$ cat src/rtl/cpu_types_pkg.sv
// Shared CPU pipeline types.
//   pipe_ctrl_t : per-stage control bundle {en, flush}
//   ifid_t, idex_t, exmem_t, memwb_t : per-bar payload structs, each carried
//     through one pipe_stage_elastic instance as a packed DATA_W payload
//   PIPE_OCC_W : width of the stage occupancy output (0..2 entries)
package cpu_types_pkg;

  localparam int PIPE_OCC_W = 2;

  typedef struct packed {
    logic en;
    logic flush;
  } pipe_ctrl_t;

  typedef struct packed {
    logic [31:0] pc;
    logic [31:0] instr;
  } ifid_t;

  typedef struct packed {
    logic [31:0] pc;
    logic [31:0] rs1_val;
    logic [31:0] rs2_val;
    logic [31:0] imm;
    logic [4:0]  rd;
  } idex_t;

  typedef struct packed {
    logic [31:0] alu_res;
    logic [31:0] store_val;
    logic [4:0]  rd;
    logic        mem_rd;
    logic        mem_wr;
  } exmem_t;

  typedef struct packed {
    logic [31:0] wb_val;
    logic [4:0]  rd;
    logic        wb_en;
  } memwb_t;

endpackage

$ cat src/rtl/sat_counter.sv
// Saturating up-counter.
//   clk_i   : clock, rising edge
//   rst_ni  : synchronous active-low clear
//   inc_i   : add one this cycle unless already all-ones
//   count_o : current count (never wraps)
module sat_counter #(
  parameter int W = 16
) (
  input  logic         clk_i,
  input  logic         rst_ni,
  input  logic         inc_i,
  output logic [W-1:0] count_o
);

  logic [W-1:0] count_q;
  logic [W-1:0] count_d;

  always_comb begin
    count_d = count_q;
    if (inc_i && (count_q != {W{1'b1}})) begin
      count_d = count_q + W'(1);
    end
  end

  always_ff @(posedge clk_i) begin
    if (!rst_ni) begin
      count_q <= '0;
    end else begin
      count_q <= count_d;
    end
  end

  assign count_o = count_q;

endmodule

$ cat src/rtl/pipe_stage_elastic.sv
// Width-parametrised pipeline bar register with valid/ready handshake,
// flush and global hold, plus a saturating stall-cycle counter.
// Optional feature macro: PIPE_STAGE_SKID_EN
//   defined   : 2-entry elastic stage, in_ready registered (= !skid_v)
//   undefined : single entry, in_ready = !main_v || out_ready
// Ports:
//   CLK, nRST          : clock / synchronous active-low reset
//   en                 : global hold enable; 0 freezes the stage
//   flush              : squash every held entry (wins over en)
//   in_valid/in_ready/in_data    : upstream handshake + payload
//   out_valid/out_ready/out_data : downstream handshake + payload
//   occupancy          : entries held (0..1, or 0..2 with skid)
//   stall_cnt          : saturating count of out_valid && !out_ready cycles
//
// Handshake: a word moves when valid && ready are both high at a rising
// edge; a producer holding valid keeps its data stable until accepted, and
// valid never depends on ready in the same direction.
module pipe_stage_elastic
  import cpu_types_pkg::*;
#(
  parameter int              DATA_W     = 32,
  parameter int              CNT_W      = 16,
  parameter logic [DATA_W-1:0] RESET_DATA = '0
) (
  input  logic                  CLK,
  input  logic                  nRST,
  input  logic                  en,
  input  logic                  flush,
  input  logic                  in_valid,
  output logic                  in_ready,
  input  logic [DATA_W-1:0]     in_data,
  output logic                  out_valid,
  input  logic                  out_ready,
  output logic [DATA_W-1:0]     out_data,
  output logic [PIPE_OCC_W-1:0] occupancy,
  output logic [CNT_W-1:0]      stall_cnt
);

  pipe_ctrl_t ctrl;
  assign ctrl = '{en: en, flush: flush};

  logic              main_v_q, main_v_d;
  logic [DATA_W-1:0] main_data_q, main_data_d;
`ifdef PIPE_STAGE_SKID_EN
  logic              skid_v_q, skid_v_d;
  logic [DATA_W-1:0] skid_data_q, skid_data_d;
`endif

  logic accept;
  logic consume;
  logic stall_inc;

  // Hold masks both handshake outputs so neighbours see a frozen stage.
  always_comb begin
    in_ready  = 1'b0;
    out_valid = 1'b0;
    if (ctrl.en) begin
      out_valid = main_v_q;
`ifdef PIPE_STAGE_SKID_EN
      // Registered ready: no combinational path from out_ready.
      in_ready  = !skid_v_q;
`else
      in_ready  = !main_v_q || out_ready;
`endif
    end
  end

  assign accept  = in_valid && in_ready;
  assign consume = out_valid && out_ready;

  always_comb begin
    main_v_d    = main_v_q;
    main_data_d = main_data_q;
`ifdef PIPE_STAGE_SKID_EN
    skid_v_d    = skid_v_q;
    skid_data_d = skid_data_q;
`endif
    if (ctrl.flush) begin
      main_v_d    = 1'b0;
      main_data_d = RESET_DATA;
`ifdef PIPE_STAGE_SKID_EN
      skid_v_d    = 1'b0;
`endif
    end else if (ctrl.en) begin
`ifdef PIPE_STAGE_SKID_EN
      // accept and skid_v are mutually exclusive since in_ready = !skid_v.
      if (consume) begin
        if (skid_v_q) begin
          main_data_d = skid_data_q;
          skid_v_d    = 1'b0;
        end else if (accept) begin
          main_data_d = in_data;
        end else begin
          main_v_d    = 1'b0;
        end
      end else if (accept) begin
        if (main_v_q) begin
          skid_v_d    = 1'b1;
          skid_data_d = in_data;
        end else begin
          main_v_d    = 1'b1;
          main_data_d = in_data;
        end
      end
`else
      if (accept) begin
        main_v_d    = 1'b1;
        main_data_d = in_data;
      end else if (consume) begin
        // Data is left in place; only the valid bit drops.
        main_v_d    = 1'b0;
      end
`endif
    end
  end

  always_ff @(posedge CLK) begin
    if (!nRST) begin
      main_v_q    <= 1'b0;
      main_data_q <= RESET_DATA;
`ifdef PIPE_STAGE_SKID_EN
      skid_v_q    <= 1'b0;
      skid_data_q <= RESET_DATA;
`endif
    end else begin
      main_v_q    <= main_v_d;
      main_data_q <= main_data_d;
`ifdef PIPE_STAGE_SKID_EN
      skid_v_q    <= skid_v_d;
      skid_data_q <= skid_data_d;
`endif
    end
  end

  assign out_data = main_data_q;

`ifdef PIPE_STAGE_SKID_EN
  assign occupancy = {1'b0, main_v_q} + {1'b0, skid_v_q};
`else
  assign occupancy = {1'b0, main_v_q};
`endif

  // out_valid already carries en; a flushed cycle is not a stall.
  assign stall_inc = out_valid && !out_ready && !ctrl.flush;

  sat_counter #(.W(CNT_W)) u_stall_cnt (
    .clk_i   (CLK),
    .rst_ni  (nRST),
    .inc_i   (stall_inc),
    .count_o (stall_cnt)
  );

endmodule

$ cat config.mk
export PLATFORM = ihp-sg13g2
export DESIGN_NAME = pipe_stage_elastic
export DESIGN_NICKNAME = d
export VERILOG_FILES = /design/src/rtl/cpu_types_pkg.sv /design/src/rtl/sat_counter.sv /design/src/rtl/pipe_stage_elastic.sv
export SDC_FILE = /design/constraint.sdc
export NUM_CORES = 1
export LEC_CHECK = 0
export BUFFER_PORTS_ARGS = -buffer_cell sg13g2_buf_4
export CORE_MARGIN = 24
export CORE_UTILIZATION = 40
export DETAILED_ROUTE_END_ITERATION = 10
export HOLD_SLACK_MARGIN = 0.06
export PLACE_DENSITY = 0.69
export SYNTH_ARGS = -nofsm -noshare
export SYNTH_HDL_FRONTEND = slang
export SYNTH_SLANG_ARGS = --single-unit
$ cat constraint.sdc
create_clock -name CLK -period 1.2 [get_ports CLK]
set_clock_uncertainty 0.05 [all_clocks]
set_input_delay 0.12 -clock CLK [delete_from_list [all_inputs] [get_ports CLK]]
set_output_delay 0.12 -clock CLK [all_outputs]
set_load 0.01 [all_outputs]
Word level (Yosys, flattened, before mapping)
Cells that the tools add are included.
Operators by class
  add/subtract/negate cells: 1
  eq/ne operators: 1
  multiplexer cells: 4
  bitwise logic cells: 1
  reductions and logical operators: 13
Operator list (number)
  adder 16 x 1 -> 16 bit, second input constant: 1
  inequality test 16 bit, second input constant: 1
  logical AND 1 bit: 5
  2-to-1 mux 1 bit: 4
  AND reduction 2 bit: 2
  zero test 1 bit: 3
  nonzero test 2 bit: 1
  OR reduction 2 bit: 1
  logical OR 1 bit: 1
  NOT 1 bit: 1
Word-level totals
  register bits after elaboration: 49
  input bits: 38
  logic and storage cells: 23

Logic depth before layout (Yosys ltp)
Gate-level depths: netlist of run 1.
  depth after elaboration: 6
  gate-level depth with buffers: 6
  mapped depth without buffers: 4

Hierarchy
A second synthesis of run 1 with hierarchy kept.
Unflattened totals
  cells, all modules: 254
  area, all modules: 4468.9 um2
By module, submodules not included
  pipe_stage_elastic: instances 1, cells each 163, area each 2962.9 um2, sequential area each 1616.6 um2
  sat_counter: instances 1, cells each 91, area each 1506.0 um2, sequential area each 783.8 um2

Worst setup path before layout of run 1
OpenSTA, ideal clock, no wires.
  path kind: reg-to-reg
  from: register u_stall_cnt.count_q[2] (netlist: u_stall_cnt.count_o[2])
  to: register u_stall_cnt.count_q[7] (netlist: u_stall_cnt.count_o[7])
  library setup time: 123 ps
  arrival time: 988 ps
  data required time: 1027 ps
  setup slack: 39 ps
  stages on the path, launching flop included: 5
  clock period less this slack: 1161 ps
  cell sequence: dfrbpq_1 > and4_1 > nand3_1 > nor3_1 > mux2_2
Between the ends
  cells in the longest elaborated chain, start to end: 2
  elaborated cells on any way between the ends: 3
  those cells by class: 1 x add/sub; 1 x eq/ne; 1 x reduce/logical
RTL lines
  start, declared: RTL line sat_counter.sv:15  | logic [W-1:0] count_q;
  start signal, assigned: RTL line sat_counter.sv:29  | count_q <= count_d;
  branches (longest 2 deep; another with adder 16 x 1 -> 16 bit)
Parallel ways; which one is timed is not known.
A chain may end at the register's enable or synchronous reset.

Final worst setup path of run 1
  from: register u_stall_cnt.count_q[1] (netlist: u_stall_cnt.count_o[1])
  to: register u_stall_cnt.count_q[13] (netlist: u_stall_cnt.count_o[13])
Same word-level chain as after synthesis.

==> results of run 1 <==
## report_power, final
group          total [mW]  switching (mW)  internal (mW)
logic               0.285           0.114          0.171
registers            2.24         0.00805           2.23
clock network       0.655           0.362          0.294
total                3.18           0.484           2.69
## state kept, by name (all words and copies together), names as in the netlist
register and cells:
out_data 32, u_stall_cnt.count_o 16, main_v_q 1
## worst min path at each step
stage | start | endpoint | slack [ns] | depth (start not counted)
after floorplan | in_data[7] | out_data[7] | 0.17 | 2
after global placement | out_data[7] | out_data[7] | 0.24 | 2
after detailed placement | out_data[28] | out_data[28] | 0.24 | 2
after CTS | nRST | out_data[15] | 0.08 | 3
after global routing | nRST | out_data[15] | 0.08 | 3
final | nRST | out_data[15] | 0.07 | 3
## per-stage QoR
stage                     power [mW]  instances  hold slack, ns
final                           3.18        463          0.0725
after global routing            3.30        463          0.0846
after CTS                       3.21        462          0.0752
after detailed placement        2.49        413           0.240
after global placement          2.48        413           0.237
after floorplan                 2.35        300           0.174
## worst max-delay path, stage by stage (launching register included)
cell      delay (ns)
dfrbpq_1        0.21
nand4_1         0.16
nor4_2          0.17
buf_2           0.15
nand4_1         0.13
a221oi_1        0.13
## cells by family (layout without fill, tap and decap cells)
| kind of cell | Yosys count | count (layout) | share of synthesized area |
|---|---|---|---|
| AND/OR/NAND/NOR | 124 | 124 | 0.253 |
| flip-flops | 49 | 49 | 0.574 |
| AO/OA/AOI/OAI | 48 | 48 | 0.105 |
| other | 2 | 50 | 0.00347 |
| multiplexers | 6 | 6 | 0.0265 |
| buffers and inverters | 23 | 186 | 0.0373 |
## per-layer routing
layer   routed length (µm)  global-route usage  vias to the layer above  part of all wire
Metal1                   -                   -                     1262                 -
Metal2                5930               0.172                      951              0.59
Metal3                4150              0.0917                       12              0.41
Metal4                  50                   0                        0            0.0049
Metal5                   0                   0                        -                 0
## placed cells by master, fill, tap and decap left out
master / count
nand4_1: 6
o21ai_1: 5
dlygate4sd3_1: 32
a21oi_1: 42
nor2_1: 12
inv_1: 13
nor3_1: 6
buf_1: 33
nand3_1: 6
and4_1: 3
nand2b_1: 2
a221oi_1: 1
and3_1: 1
nor2b_2: 2
dfrbpq_1: 49
buf_2: 7
mux2_1: 5
nor3_2: 2
nor2b_1: 2
buf_4: 99
tielo: 1
nand3b_1: 1
nand2_1: 66
tiehi: 49
mux2_2: 1
nor4_2: 3
and2_1: 9
buf_8: 2
nor4_1: 3
## final cells by class
type,instances,area [µm²],area share
tie,50,363,0.0535
timing repair buffer,164,2180,0.321
inverter,6,32.7,0.00482
clock buffer,9,131,0.0193
clock inverter,7,38.1,0.00562
multi-input combinational,178,1630,0.241
sequential,49,2400,0.354
## what timing repair did
item	4_1_cts	5_1_grt
resized for setup	0	3
setup buffers	1	1
pin swaps	1	2
hold buffers	32	0
endpoints found under the setup margin	1	6
endpoints found under the hold margin	32	0
## synth_stat cells (5+ instances only)
master	count	area, µm²
a21oi_1	42	381
and2_1	9	81.6
buf_1	17	123
dfrbpq_1	49	2400
inv_1	6	32.7
mux2_1	5	90.7
nand2_1	66	479
nand3_1	6	54.4
nand4_1	6	65.3
nor2_1	12	87.1
nor3_1	8	72.6
o21ai_1	5	45.4
==> results.tsv, run 1 <==
stage	metric	value	unit
status	outcome	finished, final reports clean	
routing	via count	2225	
setup_path	RR Startpoint	u_stall_cnt.count_o[1]	
timing	final period utilization	0.949	
setup_path	Worst Setup SP	u_stall_cnt.count_o[1]	
placement	gpl congestion	0.520	
setup_path	RR Endpoint	u_stall_cnt.count_o[13]	
logic_synthesis	sequential area share after synthesis	0.574	
clock_tree	Max clock buf depth	2	
routing	Remaining DRCs	0	
logic_synthesis	syn avg cell area	16.6	µm²
logic_synthesis	Cells after Synth	252	
timing	fin. max-slew vios	0	
global_route	vias in the first global route	2324	
placement	port bufs	88	
logic_synthesis	Ys Warns	1	
routing	final wirelength	10100	µm
layout	diode count	0	
timing	RSZ-0062 raised after global routing	false	
logic_synthesis	ys flop type	dfrbpq_1	
setup_path	crit-path max FO	7	
pwr	power per standard cell area	469	mW/mm²
clock_tree	clock sinks	49	
setup_path	Crit Path Class	flip-flop to flip-flop	
timing	final hold vios	0	
logic_synthesis	Mapped Area	0.00418	mm²
layout	layout cell share with drive strength beyond 1	0.251	
timing	Tightest Pin Transition	0.210	ns
clock_tree	later-pin clock latency in the skew report	0.23	ns
run	max-cap violations	0	
floorplanning	die height	150	µm
routing	drt pass-1 iters	4	
layout	Area Growth Syn to Fin	62.2	%
placement	Post-DP Area	0.00605	mm²
clock_tree	root buf cell	buf_4	
setup_path	Setup crit start kind	flip-flop	
floorplanning	FP Rows	26	
pwr	worst vdd ir	5780	µV
setup_path	CP Data Required Time	1.25	ns
global_route	pin count of the biggest net entering global routing	9	
pwr	Leak	252	nW
min_path	min-delay worst type	primary input to flip-flop	
timing	Slew headroom	0.916	
global_route	GRT overflow	0	
floorplanning	# IOs	90	
routing	Final ANT Viol Nets	0	
setup_path	crit path to	u_stall_cnt.count_o[13]	
clock_tree	total CTS buffers	9	
floorplanning	n_taps	0	
floorplanning	Die X-Extent	150	µm
clock_tree	TritonCTS clock tree	built	
floorplanning	Starting Density	0.418	
routing	starting DRC count in detailed routing	63	
logic_synthesis	distinct cell type count after synthesis	24	
clock_tree	H-tree levels	3	
placement	DP Worst Slack	0.0148	ns
timing	setup TNS	0	ns
timing	fin crit period	1.14	ns
floorplanning	core area	0.0100	mm²
timing	Max Freq	878	MHz
global_route	first-pass GRT wire length	15600	µm
global_route	initial antenna violation count	0	
layout	Fill cells	501	
layout	fin area	0.00678	mm²
setup_path	internal reg-to-reg setup slack	0.06	ns
timing	setup violators final	0	
setup_path	CP endpoint kind	flip-flop	
logic_synthesis	Synth Register Bits	49	
layout	# nets final	496	
setup_path	worst path arrival time	1.19	ns
placement	post-DP HPWL	8090	µm
global_route	Tot GR Track Use	0.0636	
timing	worst setup margin	0.0607	ns
layout	final core utilization	0.678	
routing	vias per cell	4.81	
floorplanning	DIE AREA	0.0226	mm²
setup_path	R2R cell count	5	
routing	Routed WL per cell	21.9	µm
clock_tree	clock-pin slew on the worst setup and hold paths	0.05	ns
timing	pins over their fanout limit	0	
Power figures use the tool's default switching activity.
==> run 2, diff against run 1 <==
--- a/config.mk
+++ b/config.mk
@@ -10,7 +10,8 @@
 export CORE_UTILIZATION = 40
 export DETAILED_ROUTE_END_ITERATION = 10
 export HOLD_SLACK_MARGIN = 0.06
-export PLACE_DENSITY = 0.69
+export PLACE_DENSITY = 0.68
 export SYNTH_ARGS = -nofsm -noshare
 export SYNTH_HDL_FRONTEND = slang
+export SYNTH_HIERARCHICAL = 1
 export SYNTH_SLANG_ARGS = --single-unit
==> results.tsv, run 2 <==
stage	metric	value	unit	change
status	outcome	finished, final reports clean		unchanged
clock_tree	Max clock buf depth	2		unchanged
setup_path	CP Data Required Time	1.26	ns	was 1.25 ns
pwr	Leak	291	nW	was 252 nW
pwr	Comb power frac	0.091		was 0.090
timing	final period utilization	0.948		was 0.949
layout	# nets final	502		was 496
logic_synthesis	Post-synth top cells	dfrbpq_1 (49), o21ai_1 (43), nand4_1 (40)		was nand2_1 (66), dfrbpq_1 (49), a21oi_1 (42)
routing	drt pass-1 iters	4		unchanged
global_route	pin count of the biggest net entering global routing	9		unchanged
timing	Tightest Pin Transition	0.217	ns	was 0.210 ns
logic_synthesis	Cells after Synth	254		was 252
logic_synthesis	distinct cell type count after synthesis	27		was 24
logic_synthesis	sequential area share after synthesis	0.537		was 0.574
min_path	min-delay worst type	primary input to flip-flop		unchanged
routing	final wirelength	10900	µm	was 10100 µm
floorplanning	die height	154	µm	was 150 µm
routing	Metal4 routed WL	144	µm	was 50 µm
layout	layout cell share with drive strength beyond 1	0.254		was 0.251
timing	final hold vios	0		unchanged
floorplanning	DIE AREA	0.0236	mm²	was 0.0226 mm²
clock_tree	H-tree levels	3		unchanged
floorplanning	core area	0.0108	mm²	was 0.0100 mm²
routing	Final ANT Viol Nets	0		unchanged
layout	commonest non-fill, non-tap cell in the layout	buf_4		unchanged
pwr	power per standard cell area	462	mW/mm²	was 469 mW/mm²
layout	max FFs per register	32		unchanged
pwr	Sw Share	0.156		was 0.152
placement	gpl congestion	0.527		was 0.520
logic_synthesis	Mapped Area	0.00447	mm²	was 0.00418 mm²
timing	RSZ-0062 raised after global routing	true		was false
layout	Area Growth Syn to Fin	54.5	%	was 62.2%
layout	commonest cells after routing, fill and taps aside	buf_4 (102), dfrbpq_1 (49), tiehi (49), o21ai_1 (43), nand4_1 (40)		was buf_4 (99), nand2_1 (66), dfrbpq_1 (49), tiehi (49), a21oi_1 (42)
setup_path	crit-path max FO	8		was 7
floorplanning	n_taps	0		unchanged
min_path	Hold Crit Depth	3		unchanged
global_route	first-pass GRT wire length	16700	µm	was 15600 µm
logic_synthesis	count leader, synth	dfrbpq_1		was nand2_1
clock_tree	TritonCTS clock tree	built		unchanged
logic_synthesis	syn avg cell area	17.6	µm²	was 16.6 µm²
run	max-cap violations	0		unchanged
logic_synthesis	Yosys top cell by area	dfrbpq_1		unchanged
clock_tree	later-pin clock latency in the skew report	0.24	ns	was 0.23 ns
logic_synthesis	area fraction of the dominant cell type after synthesis	0.537		was 0.574
routing	starting DRC count in detailed routing	197		was 63
timing	fin. max-slew vios	0		unchanged
logic_synthesis	Ys Warns	4		was 1
global_route	vias in the first global route	2473		was 2324
logic_synthesis	Synth Register Bits	49		unchanged
routing	Routed WL per cell	23.2	µm	was 21.9 µm
clock_tree	clock-pin slew on the worst setup and hold paths	0.05	ns	about the same
pwr	Reg power frac	0.702		was 0.704
placement	Post-DP Area	0.00609	mm²	was 0.00605 mm²
layout	final core utilization	0.641		was 0.678
pwr	worst vdd ir	4190	µV	was 5780 µV
setup_path	CP endpoint kind	flip-flop		unchanged
routing	Routed Metal3 length	4730	µm	was 4150 µm
placement	post-DP HPWL	8390	µm	was 8090 µm
floorplanning	FP Rows	27		was 26
logic_synthesis	ys flop type	dfrbpq_1		unchanged
setup_path	R2R cell count	6		was 5
clock_tree	total CTS buffers	9		unchanged
clock_tree	clock sinks	49		unchanged
timing	pins over their fanout limit	0		unchanged
global_route	initial antenna violation count	0		unchanged
setup_path	Crit Path Class	primary input to flip-flop		was flip-flop to flip-flop
timing	Max Freq	879	MHz	was 878 MHz
logic_synthesis	top post-synthesis cells by area	dfrbpq_1 (54%), nand4_1 (9.7%), o21ai_1 (8.7%)		was dfrbpq_1 (57%), nand2_1 (11%), a21oi_1 (9.1%)
setup_path	worst path arrival time	1.20	ns	was 1.19 ns
pwr	P_sw	0.496	mW	was 0.484 mW
pwr	Clock power frac	0.207		was 0.206
floorplanning	# IOs	90		unchanged
clock_tree	root buf cell	buf_4		unchanged
setup_path	Crit-path slowest cell	dlygate4sd3_1		was dfrbpq_1
timing	setup violators final	0		unchanged
routing	via count	2438		was 2225
setup_path	Setup crit start kind	primary input		was flip-flop
routing	Max Used Layer	Metal4		unchanged
setup_path	CP peak stage delay	0.35	ns	was 0.21 ns
setup_path	critical path cell sequence	dlygate4sd3_1 > buf_4 > nor2b_2 > buf_2 > buf_1 > nand4_1 > o21ai_1		was nand4_1 > nor4_2 > buf_2 > nand4_1 > a221oi_1
global_route	Tot GR Track Use	0.0633		was 0.0636
placement	port bufs	88		unchanged
routing	WL Metal2	6020	µm	was 5930 µm
timing	fin crit period	1.14	ns	about the same
floorplanning	Die X-Extent	154	µm	was 150 µm
pwr	cell-internal power	2.69	mW	about the same
setup_path	internal reg-to-reg setup slack	0.06	ns	about the same
timing	Slew headroom	0.913		was 0.916
layout	fin area	0.00690	mm²	was 0.00678 mm²
routing	Remaining DRCs	0		unchanged
global_route	GRT overflow	0		unchanged
layout	diode count	0		unchanged
floorplanning	Starting Density	0.415		was 0.418
routing	vias per cell	5.20		was 4.81
-- run 2: cell types whose count changed in the layout (fill, tap and decap cells not counted), sizes merged, moves of 4 or more --
cell and delta:
nand2 -28, o21ai +38, nor2 -6, nor3 -4, mux2 -5, nor4 -5, buf +9, a21oi -30
nand4 +34
-- run 2: timing repair --
item / 4_1_cts / 5_1_grt
resized for setup: 5 / 10
endpoints found under the setup margin: 2 / 32
setup buffers: 1 / 4
hold buffers: 33 / 0
endpoints found under the hold margin: 35 / 0
pin swaps: 0 / 7
-- run 2: per-stage QoR --
stage	hold slack, ns	TNS (ns)	worst slack, ns	std cells	power, mW
after floorplan	0.171	0	0.0158	301	2.39
after global placement	0.235	0	0.0379	415	2.48
after detailed placement	0.239	-0.0320	-0.0195	415	2.48
after CTS	0.0905	0	0.00866	465	3.21
after global routing	0.103	-0.0238	-0.0238	469	3.30
final	0.0959	0	0.0620	469	3.19
-- run 2: path summary, 6_finish.rpt --
check / to / startpoint
setup / recovery: out_data[19] / nRST
hold / removal: main_v_q / en
setup reg to reg: u_stall_cnt/count_o[7] / main_v_q
hold reg to reg: out_data[19] / out_data[19]
-- run 2: routing by layer --
metal	track usage	up-vias
Metal5	0	-
Metal3	0.0973	40
Metal4	0	0
Metal2	0.163	1067
Metal1	-	1331
-- run 2: cells by family after synthesis --
group                  synth area share
AO/OA/AOI/OAI                     0.115
AND/OR/NAND/NOR                   0.252
multiplexers                    0.00406
buffers and inverters            0.0873
flip-flops                        0.537
other                           0.00487
-- run 2: power by group through the flow --
stage | Sequential (mW) | Clock (mW) | Combinational (mW)
floorplan | 2.27 | 0 | 0.114
global placement | 2.27 | 0 | 0.212
detailed placement | 2.27 | 0 | 0.213
CTS | 2.24 | 0.685 | 0.283
global route | 2.24 | 0.752 | 0.314
finish | 2.24 | 0.662 | 0.290
-- run 2: layout make-up --
cell class / instances / area (µm²)
Fill cell: 561 / 3870
Sequential cell: 49 / 2400
Timing Repair Buffer: 174 / 2270
Multi-Input combinational cell: 176 / 1680
Tie cell: 50 / 363
Clock buffer: 9 / 131
Clock inverter: 7 / 38.1
Inverter: 4 / 21.8
-- run 2: worst max-delay path, delay by kind of cell --
kind,cells,cell delay [ns]
buffers and inverters,4,0.75
and+or+nand+nor,2,0.28
AOI/OAI and AO/OA,1,0.05
==> run 3, diff against run 2 <==
--- a/config.mk
+++ b/config.mk
@@ -6,6 +6,7 @@
 export NUM_CORES = 1
 export LEC_CHECK = 0
 export BUFFER_PORTS_ARGS = -buffer_cell sg13g2_buf_4
+export CAP_MARGIN = 20
 export CORE_MARGIN = 24
 export CORE_UTILIZATION = 40
 export DETAILED_ROUTE_END_ITERATION = 10
==> constraint.sdc (replaced) <==
create_clock -name CLK -period 1.2 [get_ports CLK]
set_clock_uncertainty 0.05 [all_clocks]
set_input_delay 0.12 -clock CLK [delete_from_list [all_inputs] [get_ports CLK]]
set_output_delay 0.12 -clock CLK [all_outputs]
set_load 0.02 [all_outputs]
==> results.tsv, run 3 (synthesis results as in run 2) <==
stage	metric	value	unit	change
placement	Post-DP Area	0.00611	mm²	was 0.00609 mm²
timing	worst setup margin	0.0560	ns	was 0.0620 ns
setup_path	worst path arrival time	1.20	ns	about the same
routing	final wirelength	11000	µm	was 10900 µm
timing	pins over their fanout limit	0		unchanged
placement	placed cells	415		unchanged
clock_tree	H-tree levels	3		unchanged
routing	via count	2458		was 2438
pwr	Leak	294	nW	was 291 nW
floorplanning	DIE AREA	0.0236	mm²	unchanged
layout	final non-filler cell total	467		was 469
routing	vias per cell	5.26		was 5.20
floorplanning	n_taps	0		unchanged
placement	gpl congestion	0.528		was 0.527
timing	final hold vios	0		unchanged
min_path	min-delay worst type	primary input to flip-flop		unchanged
layout	layout cell share with drive strength beyond 1	0.251		was 0.254
routing	drt pass-1 iters	4		unchanged
layout	max FFs per register	32		unchanged
pwr	total power draw	3.21	mW	was 3.19 mW
floorplanning	Starting Density	0.415		unchanged
placement	port bufs	88		unchanged
setup_path	crit-path max FO	8		unchanged
routing	Routed WL per cell	23.5	µm	was 23.2 µm
floorplanning	Die X-Extent	154	µm	unchanged
placement	DP Worst Slack	-0.0128	ns	was -0.0195 ns
clock_tree	total CTS buffers	9		unchanged
routing	Metal4 routed WL	213	µm	was 144 µm
global_route	first-pass GRT wire length	16900	µm	was 16700 µm
pwr	power per standard cell area	467	mW/mm²	was 462 mW/mm²
floorplanning	die height	154	µm	unchanged
timing	Min Hold Slack	0.173	ns	was 0.0959 ns
pwr	worst vdd ir	5960	µV	was 4190 µV
routing	WL Metal2	6040	µm	was 6020 µm
timing	RSZ-0062 raised after global routing	true		unchanged
global_route	vias in the first global route	2541		was 2473
clock_tree	Max clock buf depth	2		unchanged
layout	# nets final	500		was 502
global_route	initial antenna violation count	0		unchanged
clock_tree	clock sinks	49		unchanged
layout	commonest cells after routing, fill and taps aside	buf_4 (98), dfrbpq_1 (49), tiehi (49), o21ai_1 (43), nand4_1 (40)		was buf_4 (102), dfrbpq_1 (49), tiehi (49), o21ai_1 (43), nand4_1 (40)
setup_path	CP endpoint kind	flip-flop		unchanged
layout	final core utilization	0.638		was 0.641
floorplanning	FP Rows	27		unchanged
timing	Tightest Pin Transition	0.235	ns	was 0.217 ns
timing	Max Freq	874	MHz	was 879 MHz
layout	fin area	0.00687	mm²	was 0.00690 mm²
global_route	pin count of the biggest net entering global routing	9		unchanged
status	outcome	finished, final reports clean		unchanged
routing	Final ANT Viol Nets	0		unchanged
routing	Routed Metal3 length	4750	µm	was 4730 µm
layout	Fill cells	555		was 561
timing	fin. max-slew vios	0		unchanged
clock_tree	TritonCTS clock tree	built		unchanged
global_route	GRT overflow	0		unchanged
layout	commonest non-fill, non-tap cell in the layout	buf_4		unchanged
routing	starting DRC count in detailed routing	164		was 197
timing	setup violators final	0		unchanged
timing	final period utilization	0.953		was 0.948
layout	Area Growth Syn to Fin	53.8	%	was 54.5%
clock_tree	root buf cell	buf_4		unchanged
timing	Slew headroom	0.906		was 0.913
setup_path	Setup crit start kind	primary input		unchanged
floorplanning	# IOs	90		unchanged
setup_path	Crit Path Class	primary input to flip-flop		unchanged
timing	setup TNS	0	ns	unchanged
global_route	Tot GR Track Use	0.0637		was 0.0633
run	max-cap violations	0		unchanged
routing	Remaining DRCs	0		unchanged
layout	diode count	0		unchanged
setup_path	CP Data Required Time	1.25	ns	was 1.26 ns
timing	fin crit period	1.14	ns	about the same
clock_tree	clock-pin slew on the worst setup and hold paths	0.05	ns	about the same
floorplanning	core area	0.0108	mm²	unchanged
clock_tree	later-pin clock latency in the skew report	0.23	ns	was 0.24 ns
placement	post-DP HPWL	8490	µm	was 8390 µm
-- run 3: cell types whose count changed in the layout (fill, tap and decap cells not counted), sizes merged --
| cell | before | now |
|---|---|---|
| buf | 150 | 148 |
-- run 3: path summary, 6_finish.rpt --
| kind | from | end | slack [ns] | cells after the start |
|---|---|---|---|---|
| max | nRST | out_data[20] | 0.06 | 7 |
| min | flush | out_data[17] | 0.17 | 5 |
| max reg2reg | main_v_q | u_stall_cnt/count_o[12] | 0.06 | 6 |
| min reg2reg | out_data[12] | out_data[12] | 0.25 | 2 |
-- run 3: report_power, final --
part	internal, mW	switching, mW
Clock	0.295	0.377
Combinational	0.171	0.131
Sequential	2.23	0.00875
-- run 3: layer usage --
layer,GRT usage,up-vias,part of all wire
Metal4,0,0,0.019
Metal3,0.0998,46,0.43
Metal5,0,-,0
Metal1,-,1322,-
Metal2,0.162,1090,0.55
-- run 3: area by class of cell --
type	count	area (µm²)	area share
timing repair buffer	172	2240	0.326
sequential	49	2400	0.349
tie	50	363	0.0528
multi-input combinational	176	1680	0.244
inverter	4	21.8	0.00317
clock buffer	9	131	0.0190
clock inverter	7	38.1	0.00554
-- run 3: worst max-delay path, stage by stage --
cell and delay, ns:
dlygate4sd3_1 0.35, buf_4 0.11, nor2b_2 0.15, buf_8 0.11, buf_1 0.15, nand4_1 0.15, o21ai_1 0.06
-- run 3: timing repair --
action / 4_1_cts / 5_1_grt
setup endpoints to repair: 0 / 12
hold endpoints to repair: 34 / 0
gates resized for setup: 0 / 8
setup buffers: 0 / 3
hold buffers: 33 / 0
